File: src/rtl/toggle_evt_pkg.sv
// Shared defaults for the toggle-signalling link (receiver and sender benches).
package toggle_evt_pkg;

    localparam int unsigned SYNC_STAGES_DEF = 2;
    localparam int unsigned PEND_W_DEF      = 4;
    localparam int unsigned CNT_W_DEF       = 16;

endpackage : toggle_evt_pkg

File: src/rtl/toggle_event_receiver_sync_chain.sv
// Reset-to-zero shift chain used to sample an asynchronous level into the clk domain.
module sync_chain #(
    parameter int unsigned STAGES = 2
) (
    input  logic clk,
    input  logic reset,
    input  logic d,
    output logic q
);

    logic [STAGES-1:0] s;

    always_ff @(posedge clk) begin
        if (reset) begin
            s <= '0;
        end else begin
            s[0] <= d;
            for (int unsigned i = 1; i < STAGES; i++) begin
                s[i] <= s[i-1];
            end
        end
    end

    assign q = s[STAGES-1];

endmodule : sync_chain

File: src/rtl/toggle_event_receiver.sv
// Toggle-link receiver: detects level changes on tog_in, pulses once per event,
// queues events for a valid/ready consumer, keeps a wrapping total and sticky overflow.
module toggle_event_receiver
    import toggle_evt_pkg::*;
#(
    parameter int unsigned SYNC_STAGES = SYNC_STAGES_DEF,
    parameter int unsigned PEND_W      = PEND_W_DEF,
    parameter int unsigned CNT_W       = CNT_W_DEF
) (
    input  logic              clk,
    input  logic              reset,
    input  logic              tog_in,
    input  logic              evt_ready,
    input  logic              clr_overflow,
    output logic              evt_pulse,
    output logic              evt_valid,
    output logic [PEND_W-1:0] pending,
    output logic [CNT_W-1:0]  total_count,
    output logic              overflow
);

    localparam logic [PEND_W-1:0] PEND_MAX = '1;

    logic              sync_q;
    logic              prev_level;
    logic              det;
    logic              consume;
    logic [PEND_W-1:0] pending_nxt;
    logic              ovf_set;

    sync_chain #(
        .STAGES (SYNC_STAGES)
    ) u_sync (
        .clk   (clk),
        .reset (reset),
        .d     (tog_in),
        .q     (sync_q)
    );

    assign det     = sync_q ^ prev_level;
    assign consume = evt_valid & evt_ready;

    // Queue depth update; a simultaneous arrival and drain leaves the depth untouched.
    always_comb begin
        pending_nxt = pending;
        ovf_set     = 1'b0;
        if (det && !consume) begin
            if (pending == PEND_MAX) begin
                ovf_set = 1'b1;
            end else begin
                pending_nxt = pending + PEND_W'(1);
            end
        end else if (!det && consume) begin
            pending_nxt = pending - PEND_W'(1);
        end
    end

    // evt_valid is registered alongside pending so it mirrors pending != 0 exactly.
    always_ff @(posedge clk) begin
        if (reset) begin
            prev_level  <= 1'b0;
            evt_pulse   <= 1'b0;
            evt_valid   <= 1'b0;
            pending     <= '0;
            total_count <= '0;
            overflow    <= 1'b0;
        end else begin
            prev_level <= sync_q;
            evt_pulse  <= det;
            pending    <= pending_nxt;
            evt_valid  <= (pending_nxt != '0);
            if (det) begin
                total_count <= total_count + CNT_W'(1);
            end
            if (ovf_set) begin
                overflow <= 1'b1;
            end else if (clr_overflow) begin
                overflow <= 1'b0;
            end
        end
    end

endmodule : toggle_event_receiver

File: config.mk
export PLATFORM = ihp-sg13g2
export DESIGN_NAME = toggle_event_receiver
export DESIGN_NICKNAME = d
export VERILOG_FILES = /design/src/rtl/toggle_evt_pkg.sv /design/src/rtl/toggle_event_receiver_sync_chain.sv /design/src/rtl/toggle_event_receiver.sv
export SDC_FILE = /design/constraint.sdc
export NUM_CORES = 1
export LEC_CHECK = 0
export BUFFER_PORTS_ARGS = -buffer_cell sg13g2_buf_2
export CAP_MARGIN = 20
export CORE_MARGIN = 22
export CORE_UTILIZATION = 58
export CTS_CLUSTER_DIAMETER = 150
export CTS_CLUSTER_SIZE = 8
export DETAILED_ROUTE_END_ITERATION = 10
export GPL_ROUTABILITY_DRIVEN = 1
export HOLD_SLACK_MARGIN = 0.02
export PLACE_DENSITY = 0.88
export SLEW_MARGIN = 10
export SYNTH_ARGS = -nofsm -noshare
export SYNTH_HDL_FRONTEND = slang
export SYNTH_HIERARCHICAL = 1
export SYNTH_SLANG_ARGS = --single-unit
File: constraint.sdc
create_clock -name clk -period 1.9 [get_ports clk]
set_clock_uncertainty 0.2 [all_clocks]
set_input_delay 0.285 -clock clk [delete_from_list [all_inputs] [get_ports clk]]
set_output_delay 0.285 -clock clk [all_outputs]
set_load 0.05 [all_outputs]
==> results of run 1 <==
[stage by stage]
| stage | power (W) | std cells | setup WS (ns) | hold slack [ns] | util, % |
|---|---|---|---|---|---|
| floorplan | 0.000954 | 149 | 0.486 | 0.0432 | - |
| global placement | 0.00100 | 178 | 0.571 | 0.0494 | 71.5 |
| detailed placement | 0.00101 | 178 | 0.521 | 0.0519 | 71.5 |
| CTS | 0.00117 | 186 | 0.507 | 0.0315 | 73.5 |
| global route | 0.00120 | 186 | 0.420 | 0.0334 | 73.5 |
| finish | 0.00116 | 186 | 0.506 | 0.0390 | 73.5 |
[final cells by class]
| type | instances | area share [%] |
|---|---|---|
| Timing Repair Buffer | 34 | 11.0 |
| Clock buffer | 5 | 1.64 |
| Multi-Input combinational cell | 90 | 33.6 |
| Clock inverter | 2 | 0.393 |
| Inverter | 3 | 0.589 |
| Tie cell | 26 | 6.81 |
| Sequential cell | 26 | 45.9 |
[power groups by stage]
stage | clock (W) | combinational [W] | sequential [W]
floorplan | 0 | 0.0000732 | 0.000881
global placement | 0 | 0.000179 | 0.000822
detailed placement | 0 | 0.000186 | 0.000825
CTS | 0.000170 | 0.000189 | 0.000809
global route | 0.000183 | 0.000203 | 0.000812
finish | 0.000164 | 0.000188 | 0.000810
[sequential cells by signal (all words and copies together), names as in the netlist]
register and flops:
overflow 1, pending 4, prev_level 1, total_count 16, evt_pulse 1, evt_valid 1, u_sync/s 2
[cells by family after synthesis]
kind of cell | after synthesis | share of synthesized area, %
other cells | 2 | 0.635
xor+xnor | 19 | 12.1
flops | 26 | 55.8
compound gates | 9 | 3.73
buf+inv | 7 | 2.78
simple gates | 62 | 25.0
[placed cells by master (no fill, tap or decap), types with 6 or more instances in the layout]
cell and n:
buf_1 6, buf_2 32, dfrbpq_1 26, nand2_1 6, nand3_1 9, nor2_1 20
tiehi 26, xnor2_1 7, xor2_1 12
[worst max-delay path by stage]
stage | start | end | slack, ns | depth (start not counted)
finish | total_count[1] | total_count[12] | 0.51 | 5
global route | u_sync/s[1] | pending[1] | 0.42 | 7
CTS | total_count[1] | total_count[12] | 0.51 | 5
detailed placement | evt_ready | evt_valid | 0.52 | 6
global placement | evt_ready | evt_valid | 0.57 | 6
floorplan | total_count[1] | total_count[9] | 0.49 | 6
[layer usage]
layer	vias to the layer above	wire length, um	share of wire [%]
Metal5	-	0	0
Metal1	538	-	-
Metal4	0	64	1.7
Metal3	14	1490	40
Metal2	437	2200	59
[cell usage after synthesis (all sizes together)]
cell type	count	share of area [%]
a21o	1	0.56
a21oi	5	2.0
and2	4	1.6
and3	2	1.1
and4	3	1.9
buf	4	2.1
dfrbpq	26	56
inv	3	0.71
nand2	6	1.9
nand2b	2	0.79
nand3	9	3.6
nand4	5	2.4
nor2	20	6.4
nor2b	3	1.2
nor3	4	1.9
nor4	3	1.9
o21ai	3	1.2
or2	1	0.40
tiehi	2	0.64
xnor2	7	4.4
xor2	12	7.6
==> flow_summary.ini, run 1 <==
[run_status]
status = finished, final reports clean

[placement]
hpwl_mm = 3.05
place_congestion = 0.533
io_buffers = 27
dpl_cell_area_um2 = 2700

[cts]
cts_sinks = 26
insertion_delay_ns = 0.21
cts_inserted_buffers = 5
clock_path_buffers = 2
clkTransAtPathRegs_ns = 0.08
htree_levels = 2
postCtsSetupBuffers = 0
cts_hold_buf = 1
root_buffer = buf_2
cts_resized = 0
cts_tree = built

[route]
drt_pass1_iterations = 4
drt-total-wl_mm = 3.75
route.detailed.drc = 0
drtAntennaViolNets = 0
vias = 989
initialDrtViolationCount = 78
wire_per_inst_um = 20.2
avgViaCountPerCell = 5.32

[worst_setup_path]
r2r_cells = 5
rrSetupSlack_ns = 0.51
critPathMaxFanout = 8
critPathTopFamily = simple AND/OR/NAND/NOR gates
reg2reg_from = total_count[1]
slowest_stage = dfrbpq_1
max_stage_delay_ns = 0.25
reg2reg_to = total_count[12]
crit_buf_inv = 0
required_ns = 1.78
cp_cell_sequence = and4_1 -> and3_1 -> nand4_1 -> xor2_1 -> nor2_1
setup.worst_path.end_class = register
cp.arrival_ns = 1.28
crit_type = register to register
startpoint_type = register

[min_path]
hold_depth = 2
hold_end = u_sync/s[0]
holdCritStartpoint = reset
hp-class = primary input to register

[global_route]
grt_max_degree = 9
globalRouteTotalUtil_pct = 5.06
grt_pass1_vias = 991
metal2_usage_pct = 13.9
grt_busiest_layer = Metal2
gr-total-overflow = 0
grt_pass1_wl_mm = 6.11
grtUsagemetal3_pct = 7.24
grt_util_metal4_pct = 0
antenna_found_initial = 0

[pwr]
combPwrFrac_pct = 16.2
p_sw_share_pct = 22.4
p_leak_nw = 76.1
power_switching_w = 0.000261
clkPwrFrac_pct = 14.1
internal_power_w = 0.000901
peakVddDrop_mv = 4.11
p_seq_share_pct = 69.7
p_per_area_nw_per_um2 = 419

[synthesis]
ys.warnings.count = 4
synth.distinct_cells = 25
ys_ff_latch = 26
synthCells = 125
synth.avg_cell_area_um2 = 18.3
ys_seq_area_share_pct = 55.8
syn-cell-area_um2 = 2280

[timing]
setup-tns-final_ns = 0
max-slew-margin-rel_pct = 91.7
drv_fanout = 0
hold_viol = 0
fmax_mhz = 717
finalMaxSlewViolations = 0
setup_viol = 0
tightestPinTransition_ns = 0.209
period_minus_slack_ns = 1.39
period_share_pct = 73.4
rsz0062_at_grt = false

[floorplanning]
io_pins = 28
die_w_um = 107
die_h_um = 107
core_um2 = 3770
num_tap_cells = 0
rows = 16
initial_core_util_pct = 60.5
die-area_um2 = 11400

[final_layout]
fin_area_um2 = 2770
drive_above_1_share_pct = 18.3
num-nets-final = 191
fillers = 166
seq_area_um2 = 1270
multi_input_area_um2 = 933
antenna_cells = 0
area_delta_synth_final_pct = 21.4

[job]
maxCapViolations = 0
(Power assumes the default switching activity.)
==> run 2: changes to the inputs <==
Settings changed: CORE_UTILIZATION 58 to 49, PLACE_DENSITY 0.88 to 0.79.
Clock period 1.9 ns to 1.2 ns, I/O delays scaled along.
==> run 2 against run 1 <==
  * The run now ends with setup timing unresolved
  * Highest routed layer unchanged
  * Routed wire length is 17% higher
  * Non-clock buffer count is 27 higher
  * Core utilization is 2.0 points lower
  * Sequential cell count stayed put
  * Cell count is 15% higher
  * First-iteration DRC count is 14% lower
  * Largest power group unchanged
==> flow_summary.ini, run 2 (synthesis results as in run 1) <==
[route]
vias = 1069
drt-total-wl_mm = 4.38
route.detailed.drc = 0
avgViaCountPerCell = 5.00
wire_per_inst_um = 20.4
drtAntennaViolNets = 0
initialDrtViolationCount = 67
drt_pass1_iterations = 4

[worst_setup_path]
setup.worst_path.end_class = register
r2r_cells = 6
cp.arrival_ns = 1.23
crit_type = register to register
critPathMaxFanout = 4
reg2reg_to = pending[1]
reg2reg_from = prev_level
rrSetupSlack_ns = -0.13
required_ns = 1.10
startpoint_type = register

[floorplanning]
initial_core_util_pct = 52.2
core_um2 = 4380
die_h_um = 112
die_w_um = 112
die-area_um2 = 12600
io_pins = 28
rows = 17
num_tap_cells = 0

[pwr]
p_per_area_nw_per_um2 = 620
power_w = 0.00194
peakVddDrop_mv = 6.66
p_leak_nw = 92.6

[cts]
clock_path_buffers = 2
cts_inserted_buffers = 5
cts_sinks = 26
root_buffer = buf_2
clkTransAtPathRegs_ns = 0.08
htree_levels = 2
insertion_delay_ns = 0.22
cts_tree = built

[run_status]
violations = setup timing
status = finished, violations left

[final_layout]
final_cell_mix = 35 x buf_2, 26 x buf_1, 26 x tiehi
final_cells = 214
drive_above_1_share_pct = 31.3
num-nets-final = 218
regMostFlops = total_count
area_delta_synth_final_pct = 37.0
reg.largest.list = total_count x16, pending x4, u_sync/s x2
antenna_cells = 0
final_common_cell = buf_2
largest_reg_flops = 16

[timing]
period_minus_slack_ns = 1.33
max-slew-margin-rel_pct = 93.8
rsz0062_at_grt = true
drv_fanout = 0
setup_ws_ns = -0.130
tightestPinTransition_ns = 0.156
fmax_mhz = 752
finalMaxSlewViolations = 0
setup_viol = 12
hold_viol = 0
period_share_pct = 111

[global_route]
antenna_found_initial = 0
globalRouteTotalUtil_pct = 4.90
grt_pass1_vias = 1073
gr-total-overflow = 0
grt_max_degree = 9
grt_pass1_wl_mm = 6.69

[placement]
io_buffers = 27
dp_cells = 193
place_congestion = 0.492
hpwl_mm = 3.20

[job]
maxCapViolations = 0

[min_path]
hold_depth = 1
hold_end = u_sync/s[1]
hp-class = register to register
holdCritStartpoint = u_sync/s[0]
run 2: cell count changes in the layout (fill, tap and decap cells not counted), sizes merged:
| cell | previous run | this run |
|---|---|---|
| dlygate4sd3 | 1 | 3 |
| buf | 38 | 64 |
run 2: worst max-delay path, stage by stage, from the launching register on:
cell and delay, ns:
dfrbpq_1 0.21, xor2_1 0.15, buf_2 0.14, and4_1 0.20, nand3_1 0.13, buf_4 0.12, a21oi_2 0.06
run 2: worst max-delay path by stage:
stage / startpoint / endpoint / slack, ns
after floorplan: total_count[0] / total_count[12] / -0.10
after global placement: u_sync/s[1] / pending[1] / -0.04
after detailed placement: u_sync/s[1] / pending[1] / -0.11
after CTS: u_sync/s[1] / overflow / -0.07
after global routing: prev_level / overflow / -0.19
final: prev_level / pending[1] / -0.13
run 2: metal layers:
metal   global-route usage (%)  vias up  routed length, um
Metal5                       0        -                  0
Metal1                       -      590                  -
Metal4                       0        0                113
Metal3                    6.63       16               1630
Metal2                    13.9      463               2630
run 2: through the flow:
step	setup slack [ns]	cell area [um2]	setup TNS [ns]	hold slack, ns	util (%)
CTS	-0.0682	3000	-0.429	0.0728	68.4
finish	-0.130	3130	-0.888	0.0701	71.5
floorplan	-0.100	2480	-0.410	0.0328	-
global route	-0.192	3130	-1.85	0.0876	71.5
global placement	-0.0412	2830	-0.138	0.0491	64.7
detailed placement	-0.105	2830	-0.444	0.0499	64.7
run 2: where the power goes:
part / internal, W / total, W / switching, W
Combinational: 0.000137 / 0.000369 / 0.000232
Clock: 0.0000979 / 0.000277 / 0.000179
Sequential: 0.00125 / 0.00129 / 0.0000470
run 2: cell type report:
class | count | area [um2]
sequential | 26 | 1300
fill | 216 | 1250
clock inverter | 2 | 10.9
multi-input combinational | 90 | 1010
tie | 26 | 189
inverter | 3 | 16.3
clock buffer | 6 | 52.6
timing repair buffer | 61 | 555
run 2: repair_timing:
item                                    4_1_cts  5_1_grt
setup buffers                                 5        6
hold buffers                                  3        0
pin swaps                                     8        7
gates resized for setup                       5       17
endpoints found under the setup margin       13       20
endpoints found under the hold margin         3        0
